File: src/rtl/tft_spi_tx.sv
// tft_spi_tx: byte FIFO feeding an SPI mode-0 (MSB first) serializer for a TFT panel.
// Chip select stays low across back-to-back bytes. After a lone byte it is released
// CLK_DIV cycles after the last falling SCLK edge.
module tft_spi_tx #(
  parameter int CLK_DIV = 2,
  parameter int DEPTH   = 4
) (
  input  logic       clk,
  input  logic       rst_n,
  input  logic       tft_transmit,
  input  logic [7:0] tft_data,
  input  logic       tft_dc,
  output logic       tft_busy,
  output logic       spi_sclk,
  output logic       spi_mosi,
  output logic       spi_cs_n,
  output logic       spi_dc,
  output logic       overflow,
  output logic       idle
);

  localparam int PTR_W = (DEPTH > 1) ? $clog2(DEPTH) : 1;
  localparam int CNT_W = PTR_W + 1;
  localparam int DIV_W = (CLK_DIV > 1) ? $clog2(CLK_DIV) : 1;
  localparam logic [DIV_W-1:0] DIV_LAST = DIV_W'(CLK_DIV - 1);

  typedef enum logic [1:0] {IDLE, LOAD, SHIFT, RELEASE} state_t;

  state_t           r_state, w_stateNext;
  logic [8:0]       r_mem [DEPTH];
  logic [PTR_W-1:0] r_wrPtr, r_rdPtr;
  logic [CNT_W-1:0] r_count;
  logic             r_overflow;
  logic [7:0]       r_sr, w_srNext;
  logic [DIV_W-1:0] r_div, w_divNext, w_divCur;
  logic [2:0]       r_bitCnt, w_bitCntNext;
  logic             r_sclk, w_sclkNext;
  logic             r_csN, w_csNNext;
  logic             r_dc, w_dcNext;
  logic             w_push, w_pop, w_full, w_empty, w_tick;
  logic [8:0]       w_head;

  assign w_full  = (r_count == CNT_W'(DEPTH));
  assign w_empty = (r_count == '0);
  assign w_push  = tft_transmit && !w_full;
  assign w_head  = r_mem[r_rdPtr];

  // FIFO storage has no reset; validity is tracked by the pointers and count.
  always_ff @(posedge clk) begin
    if (w_push) r_mem[r_wrPtr] <= {tft_dc, tft_data};
  end

  // FIFO pointers and occupancy. A push that finds the FIFO full is dropped, and overflow latches until reset.
  always_ff @(posedge clk or negedge rst_n) begin
    if (!rst_n) begin
      r_wrPtr    <= '0;
      r_rdPtr    <= '0;
      r_count    <= '0;
      r_overflow <= 1'b0;
    end else begin
      if (w_push) r_wrPtr <= r_wrPtr + PTR_W'(1);
      if (w_pop)  r_rdPtr <= r_rdPtr + PTR_W'(1);
      case ({w_push, w_pop})
        2'b10:   r_count <= r_count + CNT_W'(1);
        2'b01:   r_count <= r_count - CNT_W'(1);
        default: r_count <= r_count;
      endcase
      if (tft_transmit && w_full) r_overflow <= 1'b1;
    end
  end

  // Serializer state and registered SPI pins.
  always_ff @(posedge clk or negedge rst_n) begin
    if (!rst_n) begin
      r_state  <= IDLE;
      r_sr     <= '0;
      r_div    <= '0;
      r_bitCnt <= '0;
      r_sclk   <= 1'b0;
      r_csN    <= 1'b1;
      r_dc     <= 1'b1;
    end else begin
      r_state  <= w_stateNext;
      r_sr     <= w_srNext;
      r_div    <= w_divNext;
      r_bitCnt <= w_bitCntNext;
      r_sclk   <= w_sclkNext;
      r_csN    <= w_csNNext;
      r_dc     <= w_dcNext;
    end
  end

  // Next-state logic. A pop loads the byte and pin values so that LOAD already shows cs low and bit 7.
  // The LOAD cycle is the first divider step, so the first SCLK rise lands CLK_DIV cycles after LOAD.
  // The first RELEASE cycle is where a queued byte is chained without raising cs.
  always_comb begin
    w_stateNext  = r_state;
    w_pop        = 1'b0;
    w_srNext     = r_sr;
    w_divNext    = r_div;
    w_bitCntNext = r_bitCnt;
    w_sclkNext   = r_sclk;
    w_csNNext    = r_csN;
    w_dcNext     = r_dc;
    w_divCur     = (r_state == LOAD) ? '0 : r_div;
    w_tick       = (w_divCur == DIV_LAST);
    case (r_state)
      IDLE: begin
        if (!w_empty) begin
          w_pop       = 1'b1;
          w_srNext    = w_head[7:0];
          w_dcNext    = w_head[8];
          w_csNNext   = 1'b0;
          w_stateNext = LOAD;
        end
      end
      LOAD, SHIFT: begin
        if (r_state == LOAD) w_bitCntNext = '0;
        w_stateNext = SHIFT;
        if (w_tick) begin
          w_divNext = '0;
          if (!r_sclk) begin
            w_sclkNext = 1'b1;
          end else begin
            w_sclkNext   = 1'b0;
            w_srNext     = {r_sr[6:0], 1'b0};
            w_bitCntNext = r_bitCnt + 3'd1;
            if (r_bitCnt == 3'd7) w_stateNext = RELEASE;
          end
        end else begin
          w_divNext = w_divCur + DIV_W'(1);
        end
      end
      RELEASE: begin
        if ((r_div == '0) && !w_empty) begin
          w_pop       = 1'b1;
          w_srNext    = w_head[7:0];
          w_dcNext    = w_head[8];
          w_stateNext = LOAD;
        end else if (r_div == DIV_LAST) begin
          w_divNext   = '0;
          w_csNNext   = 1'b1;
          w_stateNext = IDLE;
        end else begin
          w_divNext = r_div + DIV_W'(1);
        end
      end
      default: w_stateNext = IDLE;
    endcase
  end

  assign spi_sclk = r_sclk;
  assign spi_mosi = r_sr[7];
  assign spi_cs_n = r_csN;
  assign spi_dc   = r_dc;
  assign tft_busy = w_full;
  assign overflow = r_overflow;
  assign idle     = w_empty && (r_state == IDLE) && r_csN;

endmodule
File: config.mk
export PLATFORM = asap7
export DESIGN_NAME = tft_spi_tx
export DESIGN_NICKNAME = d
export VERILOG_FILES = /design/src/rtl/tft_spi_tx.sv
export SDC_FILE = /design/constraint.sdc
export NUM_CORES = 1
export LEC_CHECK = 0
export BUFFER_PORTS_ARGS = -buffer_cell BUFx2_ASAP7_75t_R
export CAP_MARGIN = 20
export CORE_MARGIN = 0.75
export CORE_UTILIZATION = 60
export CORNER = WC
export DETAILED_ROUTE_END_ITERATION = 10
export PLACE_DENSITY = 0.82
export SLEW_MARGIN = 40
export SYNTH_ARGS = -nofsm -noshare
export SYNTH_HDL_FRONTEND = slang
export SYNTH_SLANG_ARGS = --single-unit
File: constraint.sdc
# times in ps, capacitances in fF
create_clock -name clk -period 910 [get_ports clk]
set_clock_uncertainty 10 [all_clocks]
set_input_delay 0 -clock clk [delete_from_list [all_inputs] [get_ports clk]]
set_output_delay 0 -clock clk [all_outputs]
set_load 1 [all_outputs]
**After elaboration in Yosys (flattened, before gate mapping)**

Memory sizes are Yosys's and may differ from the RTL's.
Index checks and enable logic that the tools add are counted.

- Output and inout port bits: 7
- RAM bits: 36
- Memories: 1
- Flip-flop bits (word level): 25
- Word-level logic and storage cells: 87
- Input bits: 12

Memory list:

| memory | words | width | read ports | clocked after Yosys merged registers in | wr ports | line | text |
|---|---|---|---|---|---|---|---|
| r_mem | 4 | 9 | 1 | 0 | 1 | 30 | `logic [8:0] r_mem [DEPTH];` |

- Add/sub/neg operators: 7
- Multiplexer cells: 34
- Bitwise operators: 1
- Reduce and logical (&&, ||, !) cells: 19
- Eq/ne operators: 14

Operators with widths:

| kind | number |
|---|---|
| 8-bit two-way mux | 4 |
| 8-bit case mux with 3 select lines | 1 |
| 1-bit two-way mux | 17 |
| 2-bit != test, second input constant | 6 |
| 3-bit two-way mux | 3 |
| 1-bit case mux with 2 select lines | 4 |
| 4-bit AND reduction | 2 |
| 3-bit by 1-bit adder with 3-bit output, second input constant | 2 |
| 2-bit == test, second input constant | 3 |
| 3-bit == test, second input constant | 2 |
| 2-bit two-way mux | 3 |
| 2-bit case mux with 3 select lines | 1 |
| 3-bit case mux with 2 select lines | 1 |
| 2-bit AND reduction | 3 |
| 2-bit nonzero test | 3 |
| 1-bit logical AND | 5 |
| 2-bit by 1-bit adder with 2-bit output, second input constant | 2 |
| 2-bit by 1-bit == test with 1-bit output, second input constant | 2 |
| 3-bit zero test | 1 |
| 3-bit != test, second input constant | 1 |
| 3-bit AND reduction | 1 |
| 3-bit by 1-bit subtractor with 3-bit output, second input constant | 1 |
| 1-bit adder, second input constant | 2 |
| 1-bit zero test | 2 |
| other kinds (3) | 3 |

**Logic depth before layout (Yosys ltp)**

Gate-level depths: netlist of the first run.

- Word-level depth: 7
- Depth in mapped cells: 7
- Mapped depth without buffers: 5

**Worst setup path before layout of the first run**

OpenSTA, ideal clock, no wires.

- Path type: register to register
- Start: register r_count[0]
- End: memory r_mem[1][7]
- Path buffers: 2
- Stages on the path, launching flop included: 8
- Setup slack: 501.6 ps
- Arrival time: 370.2 ps
- Cells stage by stage: DFFASRHQNx1 -> NAND2x1 -> OAI21x1 -> OR3x1 -> BUFx3 -> BUFx3 -> NAND2x1 -> OA21x2

- Cells in the longest elaborated chain, start to end: 5

Ends and longest elaborated chain:

| item | line | text |
|---|---|---|
| from (decl) | 32 | `logic [CNT_W-1:0] r_count;` |
| from (signal assigned) | 64 | `2'b10: r_count <= r_count + CNT_W'(1);` |
| from (signal assigned) | 65 | `2'b01: r_count <= r_count - CNT_W'(1);` |
| from (signal assigned) | 66 | `default: r_count <= r_count;` |
| 3-bit == test | 43 | `assign w_full = (r_count == CNT_W'(DEPTH));` |
| 1-bit zero test | 45 | `assign w_push = tft_transmit && !w_full;` |
| 1-bit logical AND | 45 |  |
| 1-bit two-way mux | 50 | `if (w_push) r_mem[r_wrPtr] <= {tft_dc, tft_data};` |
| 1-bit two-way mux (implied by the code) | 50 |  |
| to (decl) | 30 |  |

Every way passes these cells.

**Final worst setup path of the first run**

- Start: register r_count[0]
- End: memory r_mem[2][2]

Same word-level chain as after synthesis.

==> results of run 1 <==
[flip-flops by register name (all words and copies together), names as in the netlist]
| name | cells |
|---|---|
| overflow | 1 |
| r_wrPtr | 2 |
| r_div | 1 |
| r_rdPtr | 2 |
| r_count | 3 |
| spi_dc | 1 |
| r_bitCnt | 3 |
| r_mem | 36 |
| r_state | 2 |
| spi_sclk | 1 |
| spi_cs_n | 1 |
| r_sr | 8 |
[logic make-up after synthesis]
kind of cell / Yosys count
xor gates and xnor gates: 8
and+or+nand+nor: 95
AOI/OAI and AO/OA: 97
other: 1
DFF: 61
buffers and inverters: 50
[repair_timing]
action / in CTS / in global routing
hold endpoints to repair: 66 / 2
resized for setup: 0 / 0
hold buffers: 44 / 1
[power groups by stage]
stage                     combinational, mW  sequential, mW  clock, mW
after CTS                             0.181           0.143     0.0386
after detailed placement              0.172           0.146          0
after global routing                  0.192           0.146     0.0406
after floorplan                       0.170           0.137          0
after global placement                0.165           0.145          0
final                                 0.182           0.144     0.0383
[routing by layer]
layer / wire length, µm / part of all wire, % / GRT usage (%) / vias up
M2: 301 / 42 / 22.52 / 1635
M5: 17 / 2.4 / 3.453 / 0
M4: 39 / 5.4 / 1.676 / 27
M6: 0 / 0 / 0 / 0
M3: 357 / 50 / 18.72 / 103
M7: 0 / 0 / 0 / -
M1: - / - / - / 1194
[worst min-delay path by stage]
| stage | startpoint | to | slack (ps) | cells after the start |
|---|---|---|---|---|
| 3_3_place_gp | rst_n | overflow | 28 | 1 |
| 3_5_place_dp | rst_n | overflow | 28 | 1 |
| 4_1_cts | rst_n | overflow | 2 | 5 |
| 6_report | tft_data[3] | r_mem[0][3] | 4 | 5 |
| 5_1_grt | tft_data[3] | r_mem[0][3] | 0.5 | 5 |
| 2_1_floorplan | rst_n | spi_cs_n | -53 | 0 |
[cells in the mapped netlist (5+ instances only)]
| library cell | instances |
|---|---|
| AOI21x1 | 6 |
| NOR2x1 | 21 |
| OR2x2 | 5 |
| AOI211x1 | 6 |
| NAND2x1 | 33 |
| INVx1 | 29 |
| BUFx6f | 6 |
| AO21x1 | 35 |
| DFFHQNx1 | 36 |
| OA211x2 | 13 |
| XNOR2x2 | 6 |
| OA21x2 | 28 |
| OR3x1 | 11 |
| BUFx3 | 8 |
| AND3x1 | 7 |
| AND2x2 | 12 |
| DFFASRHQNx1 | 25 |
[metrics by stage]
stage	hold WS, ps	cells	util, %	area (µm²)	total power, mW
after floorplan	-52.84	336	-	44.79	0.3075
after global placement	28.39	397	64.05	45.74	0.3108
after detailed placement	27.59	409	65.52	46.79	0.3181
after CTS	2.369	469	71.93	51.37	0.3632
after global routing	0.5203	470	72.03	51.44	0.3783
final	4.345	470	72.03	51.44	0.3640
[cell type report]
type | instances | area, µm² | area share [%]
flip-flops and latches | 61 | 19.97 | 38.83
clock inverters | 5 | 0.3937 | 0.7653
clock buffers | 11 | 0.9769 | 1.899
repair buffers | 76 | 5.715 | 11.11
tie cells | 25 | 1.094 | 2.126
inverters | 30 | 1.327 | 2.579
multi-input cells | 200 | 20.15 | 39.17
well taps | 62 | 1.808 | 3.515
[worst max-delay path, stage by stage (launching register included)]
cell,delay [ps]
DFFASRHQNx1,130
NAND2x1,53
OA21x2,53
AND3x1,43
BUFx3,40
BUFx3,43
BUFx3,42
NOR2x1,20
AO21x1,35
BUFx2,28
==> run_results.csv, run 1 <==
group,metric,value,unit
setup_path,path_max_fanout,7,
detailed_routing,drc,0,
setup_path,reg2reg_slack,408,ps
logic_synthesis,syn-cell-area,43.74,µm²
power,switchingPower,131.8,µW
logic_synthesis,yosysWarnings,1,
placed_design,gp_congestion,0.5660,
power,vdd_ir_drop_max,1.805,mV
timing,max_slew_margin,45.15,%
detailed_routing,totalWireLength,716,µm
timing,layout_setup_ws,408.2,ps
power,power.share.clock,10.5,%
cts,tritoncts,"built",
detailed_routing,vias,2959,
cts,clockRootBuffer,"BUFx2",
power,p_int,231.7,µW
setup_path,worst_ep_required_time,992,ps
grt,grt_pass1_wl,1216,µm
cts,clock_path_buffers,2,
logic_synthesis,synth_compound_area_share,23.67,%
cts,postCtsSetupRepairBufs,0,
cts,clk_pin_slew_worst_paths,55,ps
floorplanning,die_w,10.04,µm
power,pwr-share-seq,39.5,%
timing,hold_viol_final,0,
timing,setup_viol,0,
cells_and_area,nNetsFinal,415,
logic_synthesis,syn_inst,312,
logic_synthesis,netlist.area_leader.share,24.00,%
timing,period_minus_slack,501.8,ps
cells_and_area,final_cell_mix,"BUFx2, DFFHQNx1, AO21x1",
placed_design,portBuffers,18,
timing,max_slew.worst_pin.slew,175.5,ps
logic_synthesis,synthTopCellsByArea,"DFFHQNx1, DFFASRHQNx1, AO21x1",
setup_path,worstSetupStartpoint,"r_count[0]",
setup_path,reg2regPathDepth,9,
logic_synthesis,synth_comb_area_leader,"compound AO/OA/AOI/OAI gates",
cells_and_area,area_growth,17.60,%
detailed_routing,dr.pass1.iters,3,
cells_and_area,drive_gt1_share,40.20,%
setup_path,crit_path_end_kind,"flip-flop",
floorplanning,start_util,61.25,%
cells_and_area,nFillCells,335,
job,cap_violations,0,
worst_hold_path,worstHoldPathType,"primary input to flip-flop",
floorplanning,core-area,71.41,µm²
power,p_sw_share,36.20,%
setup_path,worst-setup-path-type,"flip-flop to flip-flop",
logic_synthesis,seq_area_frac_synth,45.67,%
cts,cts_buffers,9,
logic_synthesis,yosysTopAreaCell,"DFFHQNx1",
timing,post-route-period-util,55.14,%
cells_and_area,num_antenna_cells,0,
floorplanning,ios,19,
power,p_per_area,7077,nW/µm²
logic_synthesis,synth_seq_cells,61,
logic_synthesis,synth-async-reset-ratio,40.98,%
timing,rsz0062_at_grt,"false",
setup_path,cp-start-kind,"flip-flop",
setup_path,crit_arrival,584,ps
grt,grt.overflow.total,0,
status,outcome,"finished, final reports clean",
setup_path,reg2reg_from,"r_count[0]",
floorplanning,dieArea,100.8,µm²
cts,cts.sinks,61,
logic_synthesis,ys_types,34,
power,leakage,510.8,nW
setup_path,r2r_end,"r_mem[2][2]",
cts,h-tree-depth,3,
detailed_routing,wl_per_cell,1.523,µm
detailed_routing,avgViaCountPerCell,6.296,
logic_synthesis,synth-xor-area-share,2.967,%
logic_synthesis,synthFlopType,"DFFHQNx1",
detailed_routing,ant_nets,0,
grt,grt_max_degree,28,
logic_synthesis,synth_area_per_cell,0.1402,µm²
cts,clk_latency,95,ps
logic_synthesis,synthAdderAreaFrac,0,%
placed_design,place_ws,429.6,ps
grt,grt_use_total,9.475,%
timing,tns,0,ps
grt,grt_pass1_vias,2814,
cells_and_area,final_common_cell,"BUFx2",
setup_path,crit_end,"r_mem[2][2]",
placed_design,dp_hpwl,472.2,µm
logic_synthesis,synth_simple_gate_area_share,19.43,%
timing,slew_violations,0,
floorplanning,die_h,10.04,µm
timing,max_freq,1993,MHz
power,combPwrFrac,50.0,%
detailed_routing,drtIter0Drc,74,
floorplanning,std_cell_rows,31,
(Power assumes the default switching activity.)
==> run 2, diff against run 1 <==
--- a/config.mk
+++ b/config.mk
@@ -8,10 +8,10 @@
 export BUFFER_PORTS_ARGS = -buffer_cell BUFx2_ASAP7_75t_R
 export CAP_MARGIN = 20
 export CORE_MARGIN = 0.75
-export CORE_UTILIZATION = 60
+export CORE_UTILIZATION = 55
 export CORNER = WC
 export DETAILED_ROUTE_END_ITERATION = 10
-export PLACE_DENSITY = 0.82
+export PLACE_DENSITY = 0.79
 export SLEW_MARGIN = 40
 export SYNTH_ARGS = -nofsm -noshare
 export SYNTH_HDL_FRONTEND = slang
==> constraint.sdc (replaced) <==
# times in ps, capacitances in fF
create_clock -name clk -period 460 [get_ports clk]
set_clock_uncertainty 10 [all_clocks]
set_input_delay 0 -clock clk [delete_from_list [all_inputs] [get_ports clk]]
set_output_delay 0 -clock clk [all_outputs]
set_load 1 [all_outputs]
==> run_results.csv, run 2 (synthesized netlist as in run 1, its figures left out) <==
group,metric,value,unit
grt,grt_use_total,8.238,%
detailed_routing,totalWireLength,688,µm
job,cap_violations,0,
timing,layout_setup_ws,28.61,ps
setup_path,slowest_stage,"DFFASRHQNx1",
setup_path,reg2reg_slack,29,ps
setup_path,worst-setup-path-type,"flip-flop to flip-flop",
setup_path,critical-path-max-stage-delay,138,ps
cells_and_area,num_antenna_cells,0,
grt,grt.overflow.total,0,
setup_path,cp-start-kind,"flip-flop",
cells_and_area,nNetsFinal,412,
timing,setup_viol,0,
cells_and_area,largestRegisters,"r_mem (36), r_sr (8)",
power,leakage,506.3,nW
grt,grt_pass1_wl,1174,µm
setup_path,path_delay_family,"flip-flops",
worst_hold_path,worstHoldPathType,"primary input to asynchronous set/reset pin",
placed_design,dp_hpwl,453.7,µm
cts,cts.sinks,61,
setup_path,worst_ep_required_time,517,ps
floorplanning,die_h,10.42,µm
timing,max_freq,2318,MHz
setup_path,reg2regPathDepth,5,
cells_and_area,regMostFlops,"r_mem",
timing,hold_viol_final,0,
power,combPwrFrac,49.9,%
timing,max_slew.worst_pin.slew,177.0,ps
power,p_int,470.0,µW
power,power.share.clock,11.7,%
timing,tns,0,ps
setup_path,reg2reg_from,"r_state[0]",
cells_and_area,area_growth,17.67,%
timing,max_slew_margin,44.69,%
power,switchingPower,257.0,µW
floorplanning,dieArea,108.5,µm²
power,pwr-share-seq,38.5,%
detailed_routing,drc,0,
timing,post-route-period-util,93.78,%
detailed_routing,dr.pass1.iters,4,
detailed_routing,avgViaCountPerCell,6.224,
power,p_per_area,14140,nW/µm²
cells_and_area,drive_gt1_share,39.60,%
setup_path,r2r_end,"r_sr[4]",
detailed_routing,wl_per_cell,1.470,µm
timing,whs,4.099,ps
power,vdd_ir_drop_max,3.377,mV
detailed_routing,ant_nets,0,
setup_path,crit_path_end_kind,"flip-flop",
cts,h-tree-depth,3,
cts,clock_path_buffers,2,
setup_path,crit_buf_inv,1,
timing,rsz0062_at_grt,"false",
cells_and_area,final_common_cell,"BUFx2",
detailed_routing,drtIter0Drc,95,
floorplanning,std_cell_rows,32,
floorplanning,die_w,10.42,µm
cts,clockRootBuffer,"BUFx2",
cts,clk_pin_slew_worst_paths,50,ps
floorplanning,core-area,76.98,µm²
status,outcome,"finished, final reports clean",
cts,cts_buffers,9,
setup_path,crit_arrival,488,ps
timing,slew_violations,0,
setup_path,path_max_fanout,14,
cts,tritoncts,"built",
timing,period_minus_slack,431.4,ps
placed_design,place_ws,35.67,ps
floorplanning,ios,19,
cells_and_area,final_cell_mix,"BUFx2, DFFHQNx1, AO21x1",
cts,clk_latency,93,ps
cts,ctsResizeCount,0,
grt,grt_max_degree,28,
cells_and_area,largest_reg_flops,36,
placed_design,portBuffers,18,
grt,grt_pass1_vias,2669,
setup_path,path_cells,"INVx1 > OR4x2 > OA21x2 > AOI211x1 > AO21x1",
detailed_routing,vias,2913,
power,p_sw_share,35.32,%
floorplanning,start_util,56.82,%
placed_design,gp_congestion,0.5640,
-- run 2: cell types whose count changed in the layout (fill, tap and decap cells not counted), sizes merged --
cell  before  now
INV       35   33
BUF       87   85
-- run 2: how the worst max path moves through the flow --
stage	depth (start not counted)	endpoint	slack (ps)	start
after detailed placement	5	r_sr[4]	36	r_state[0]
after floorplan	7	r_mem[1][7]	52	r_count[0]
after global placement	5	r_sr[5]	50	r_state[0]
final	5	r_sr[4]	29	r_state[0]
after CTS	5	r_sr[4]	28	r_state[0]
after global routing	5	r_sr[4]	11	r_state[0]
-- run 2: layout make-up --
| class | instances | area (µm²) |
|---|---|---|
| repair buffers | 73 | 5.511 |
| clock inverters | 3 | 0.2187 |
| inverters | 30 | 1.327 |
| fillers | 406 | 25.52 |
| flip-flops and latches | 61 | 19.97 |
| tie cells | 25 | 1.094 |
| well taps | 64 | 1.866 |
| multi-input cells | 200 | 20.15 |
| clock buffers | 12 | 1.327 |
-- run 2: worst min-delay path, cell delays in order --
cell and delay [ps]:
BUFx2 19, BUFx2 23, BUFx2 22, BUFx2 23
BUFx2 80
-- run 2: stage by stage --
stage | power [mW] | area, µm² | std cells | util (%)
after CTS | 0.7273 | 51.39 | 467 | 66.76
after global placement | 0.6249 | 46.71 | 409 | 60.68
final | 0.7275 | 51.47 | 468 | 66.86
after floorplan | 0.6080 | 44.79 | 336 | -
after detailed placement | 0.6308 | 46.71 | 409 | 60.68
after global routing | 0.7565 | 51.47 | 468 | 66.86
-- run 2: power groups by stage --
stage / Combinational (mW) / Sequential [mW] / Clock [mW]
final: 0.363 / 0.280 / 0.0850
after global routing: 0.382 / 0.284 / 0.0900
after CTS: 0.362 / 0.280 / 0.0854
after detailed placement: 0.347 / 0.284 / 0
after global placement: 0.341 / 0.284 / 0
after floorplan: 0.337 / 0.271 / 0
-- run 2: per-layer routing --
layer / vias to the layer above / track usage (%) / routed length [µm]
M4: 21 / 2.182 / 48
M2: 1581 / 18.80 / 287
M5: 0 / 3.007 / 19
M1: 1187 / - / -
M6: 0 / 0 / 0
M7: - / 0 / 0
M3: 124 / 16.34 / 332
-- run 2: repair_timing --
item | 4_1_cts | 5_1_grt
setup buffers | 0 | 0
hold buffers | 43 | 1
endpoints found under the hold margin | 66 | 1
endpoints found under the setup margin | 0 | 0
==> run 3, diff against run 2 <==
--- a/config.mk
+++ b/config.mk
@@ -7,11 +7,12 @@
 export LEC_CHECK = 0
 export BUFFER_PORTS_ARGS = -buffer_cell BUFx2_ASAP7_75t_R
 export CAP_MARGIN = 20
+export CORE_ASPECT_RATIO = 2
 export CORE_MARGIN = 0.75
-export CORE_UTILIZATION = 55
+export CORE_UTILIZATION = 52
 export CORNER = WC
 export DETAILED_ROUTE_END_ITERATION = 10
-export PLACE_DENSITY = 0.79
+export PLACE_DENSITY = 0.75
 export SLEW_MARGIN = 40
 export SYNTH_ARGS = -nofsm -noshare
 export SYNTH_HDL_FRONTEND = slang
==> run_results.csv, run 3 (synthesized netlist as in run 1, its figures left out) <==
group,metric,value,unit
status,outcome,"finished, final reports clean",
cts,h-tree-depth,3,
setup_path,cp-start-kind,"flip-flop",
placed_design,portBuffers,18,
timing,tns,0,ps
timing,setup_viol,0,
setup_path,path_max_fanout,14,
placed_design,dp_hpwl,489.9,µm
floorplanning,dieArea,115.5,µm²
timing,max_slew.worst_pin.slew,130.8,ps
timing,period_minus_slack,432.3,ps
floorplanning,core-area,81.55,µm²
detailed_routing,drc,0,
cts,clk_latency,89,ps
floorplanning,ios,19,
cts,clockRootBuffer,"BUFx4",
timing,max_slew_margin,59.13,%
cells_and_area,final_cell_mix,"BUFx2, DFFHQNx1, AO21x1",
setup_path,crit_arrival,482,ps
cts,cts_buffers,9,
floorplanning,start_util,53.64,%
cts,tritoncts,"built",
cts,clock_path_buffers,2,
floorplanning,die_w,7.985,µm
floorplanning,std_cell_rows,47,
cells_and_area,largestRegisters,"r_mem (36), r_sr (8)",
detailed_routing,avgViaCountPerCell,5.713,
timing,post-route-period-util,93.97,%
worst_hold_path,worstHoldPathType,"primary input to flip-flop",
placed_design,gp_congestion,0.4924,
detailed_routing,drtIter0Drc,39,
grt,grt_use_total,8.077,%
detailed_routing,ant_nets,0,
grt,grt_pass1_vias,2825,
grt,grt_max_degree,29,
cts,clk_pin_slew_worst_paths,32,ps
power,vdd_ir_drop_max,2.617,mV
cells_and_area,final_core_util,64.71,%
setup_path,worst-setup-path-type,"flip-flop to flip-flop",
placed_design,dpl_cell_area,47.43,µm²
power,power,733.3,µW
cells_and_area,drive_gt1_share,40.20,%
detailed_routing,totalWireLength,699,µm
cells_and_area,num_antenna_cells,0,
floorplanning,die_h,14.47,µm
grt,grt.overflow.total,0,
cells_and_area,nNetsFinal,415,
cts,cts.sinks,61,
cells_and_area,final_common_cell,"BUFx2",
cells_and_area,regMostFlops,"r_mem",
detailed_routing,vias,2868,
grt,grt_pass1_wl,1196,µm
timing,rsz0062_at_grt,"false",
setup_path,worst_ep_required_time,509,ps
timing,hold_viol_final,0,
cells_and_area,postLayoutCellArea,52.77,µm²
timing,slew_violations,0,
setup_path,crit_path_end_kind,"flip-flop",
power,leakage,513.2,nW
detailed_routing,wl_per_cell,1.392,µm
timing,max_freq,2313,MHz
cells_and_area,largest_reg_flops,36,
cells_and_area,area_growth,20.63,%
power,p_per_area,13900,nW/µm²
job,cap_violations,0,
detailed_routing,dr.pass1.iters,3,
-- run 3: path summary, 6_finish.rpt --
kind                              start         end  slack, ps  cells after the start
max                          r_state[0]     r_sr[5]         28                      5
max reg2reg                  r_state[0]     r_sr[5]         28                      5
max in group asynchronous         rst_n      spi_dc        310                      8
min reg2reg                     r_sr[6]     r_sr[6]         76                      1
min in group asynchronous         rst_n  r_wrPtr[0]          7                      6
min                        tft_transmit  r_wrPtr[0]          5                      4
-- run 3: layout make-up --
type                            count  area [µm²]
Fill cell                         453       28.78
Multi-Input combinational cell    200       20.15
Sequential cell                    61       19.97
Timing Repair Buffer               76       5.803
Tap cell                           94       2.741
Clock buffer                       13       1.458
Inverter                           30       1.327
Tie cell                           25       1.094
Clock inverter                      3      0.2187
-- run 3: layer usage --
metal,part of all wire (%),GRT usage [%],wire [µm],vias to the layer above
M1,-,-,-,1193
M2,34,14.77,239,1561
M3,58,18.89,408,90
M4,5.0,2.384,35,24
M5,2.3,2.804,16,0
M6,0,0,0,0
M7,0,0,0,-
-- run 3: power breakdown --
part           switching (mW)  leakage, nW  internal, mW
Clock                  0.0435         27.7        0.0458
Combinational           0.164          311         0.202
Sequential             0.0482          174         0.229
Total                   0.255          513         0.477
-- run 3: through the flow --
stage | setup WS, ps | std cells | hold WS [ps]
global placement | 41.08 | 438 | 28.98
CTS | 17.17 | 497 | 2.389
detailed placement | 34.22 | 438 | 29.68
floorplan | 51.58 | 336 | -52.84
global route | 13.82 | 502 | 1.678
finish | 27.74 | 502 | 4.817
-- run 3: critical path, cell delays in order, from the launching register on --
cell         delay (ps)
DFFASRHQNx1         133
INVx1                44
OR4x2                85
OA21x2               64
NAND2x1              29
OA21x2               35
-- run 3: what timing repair did --
action | 4_1_cts | 5_1_grt
gates resized for setup | 0 | 0
endpoints found under the setup margin | 0 | 1
setup buffers | 0 | 2
hold buffers | 43 | 1
hold endpoints to repair | 66 | 5
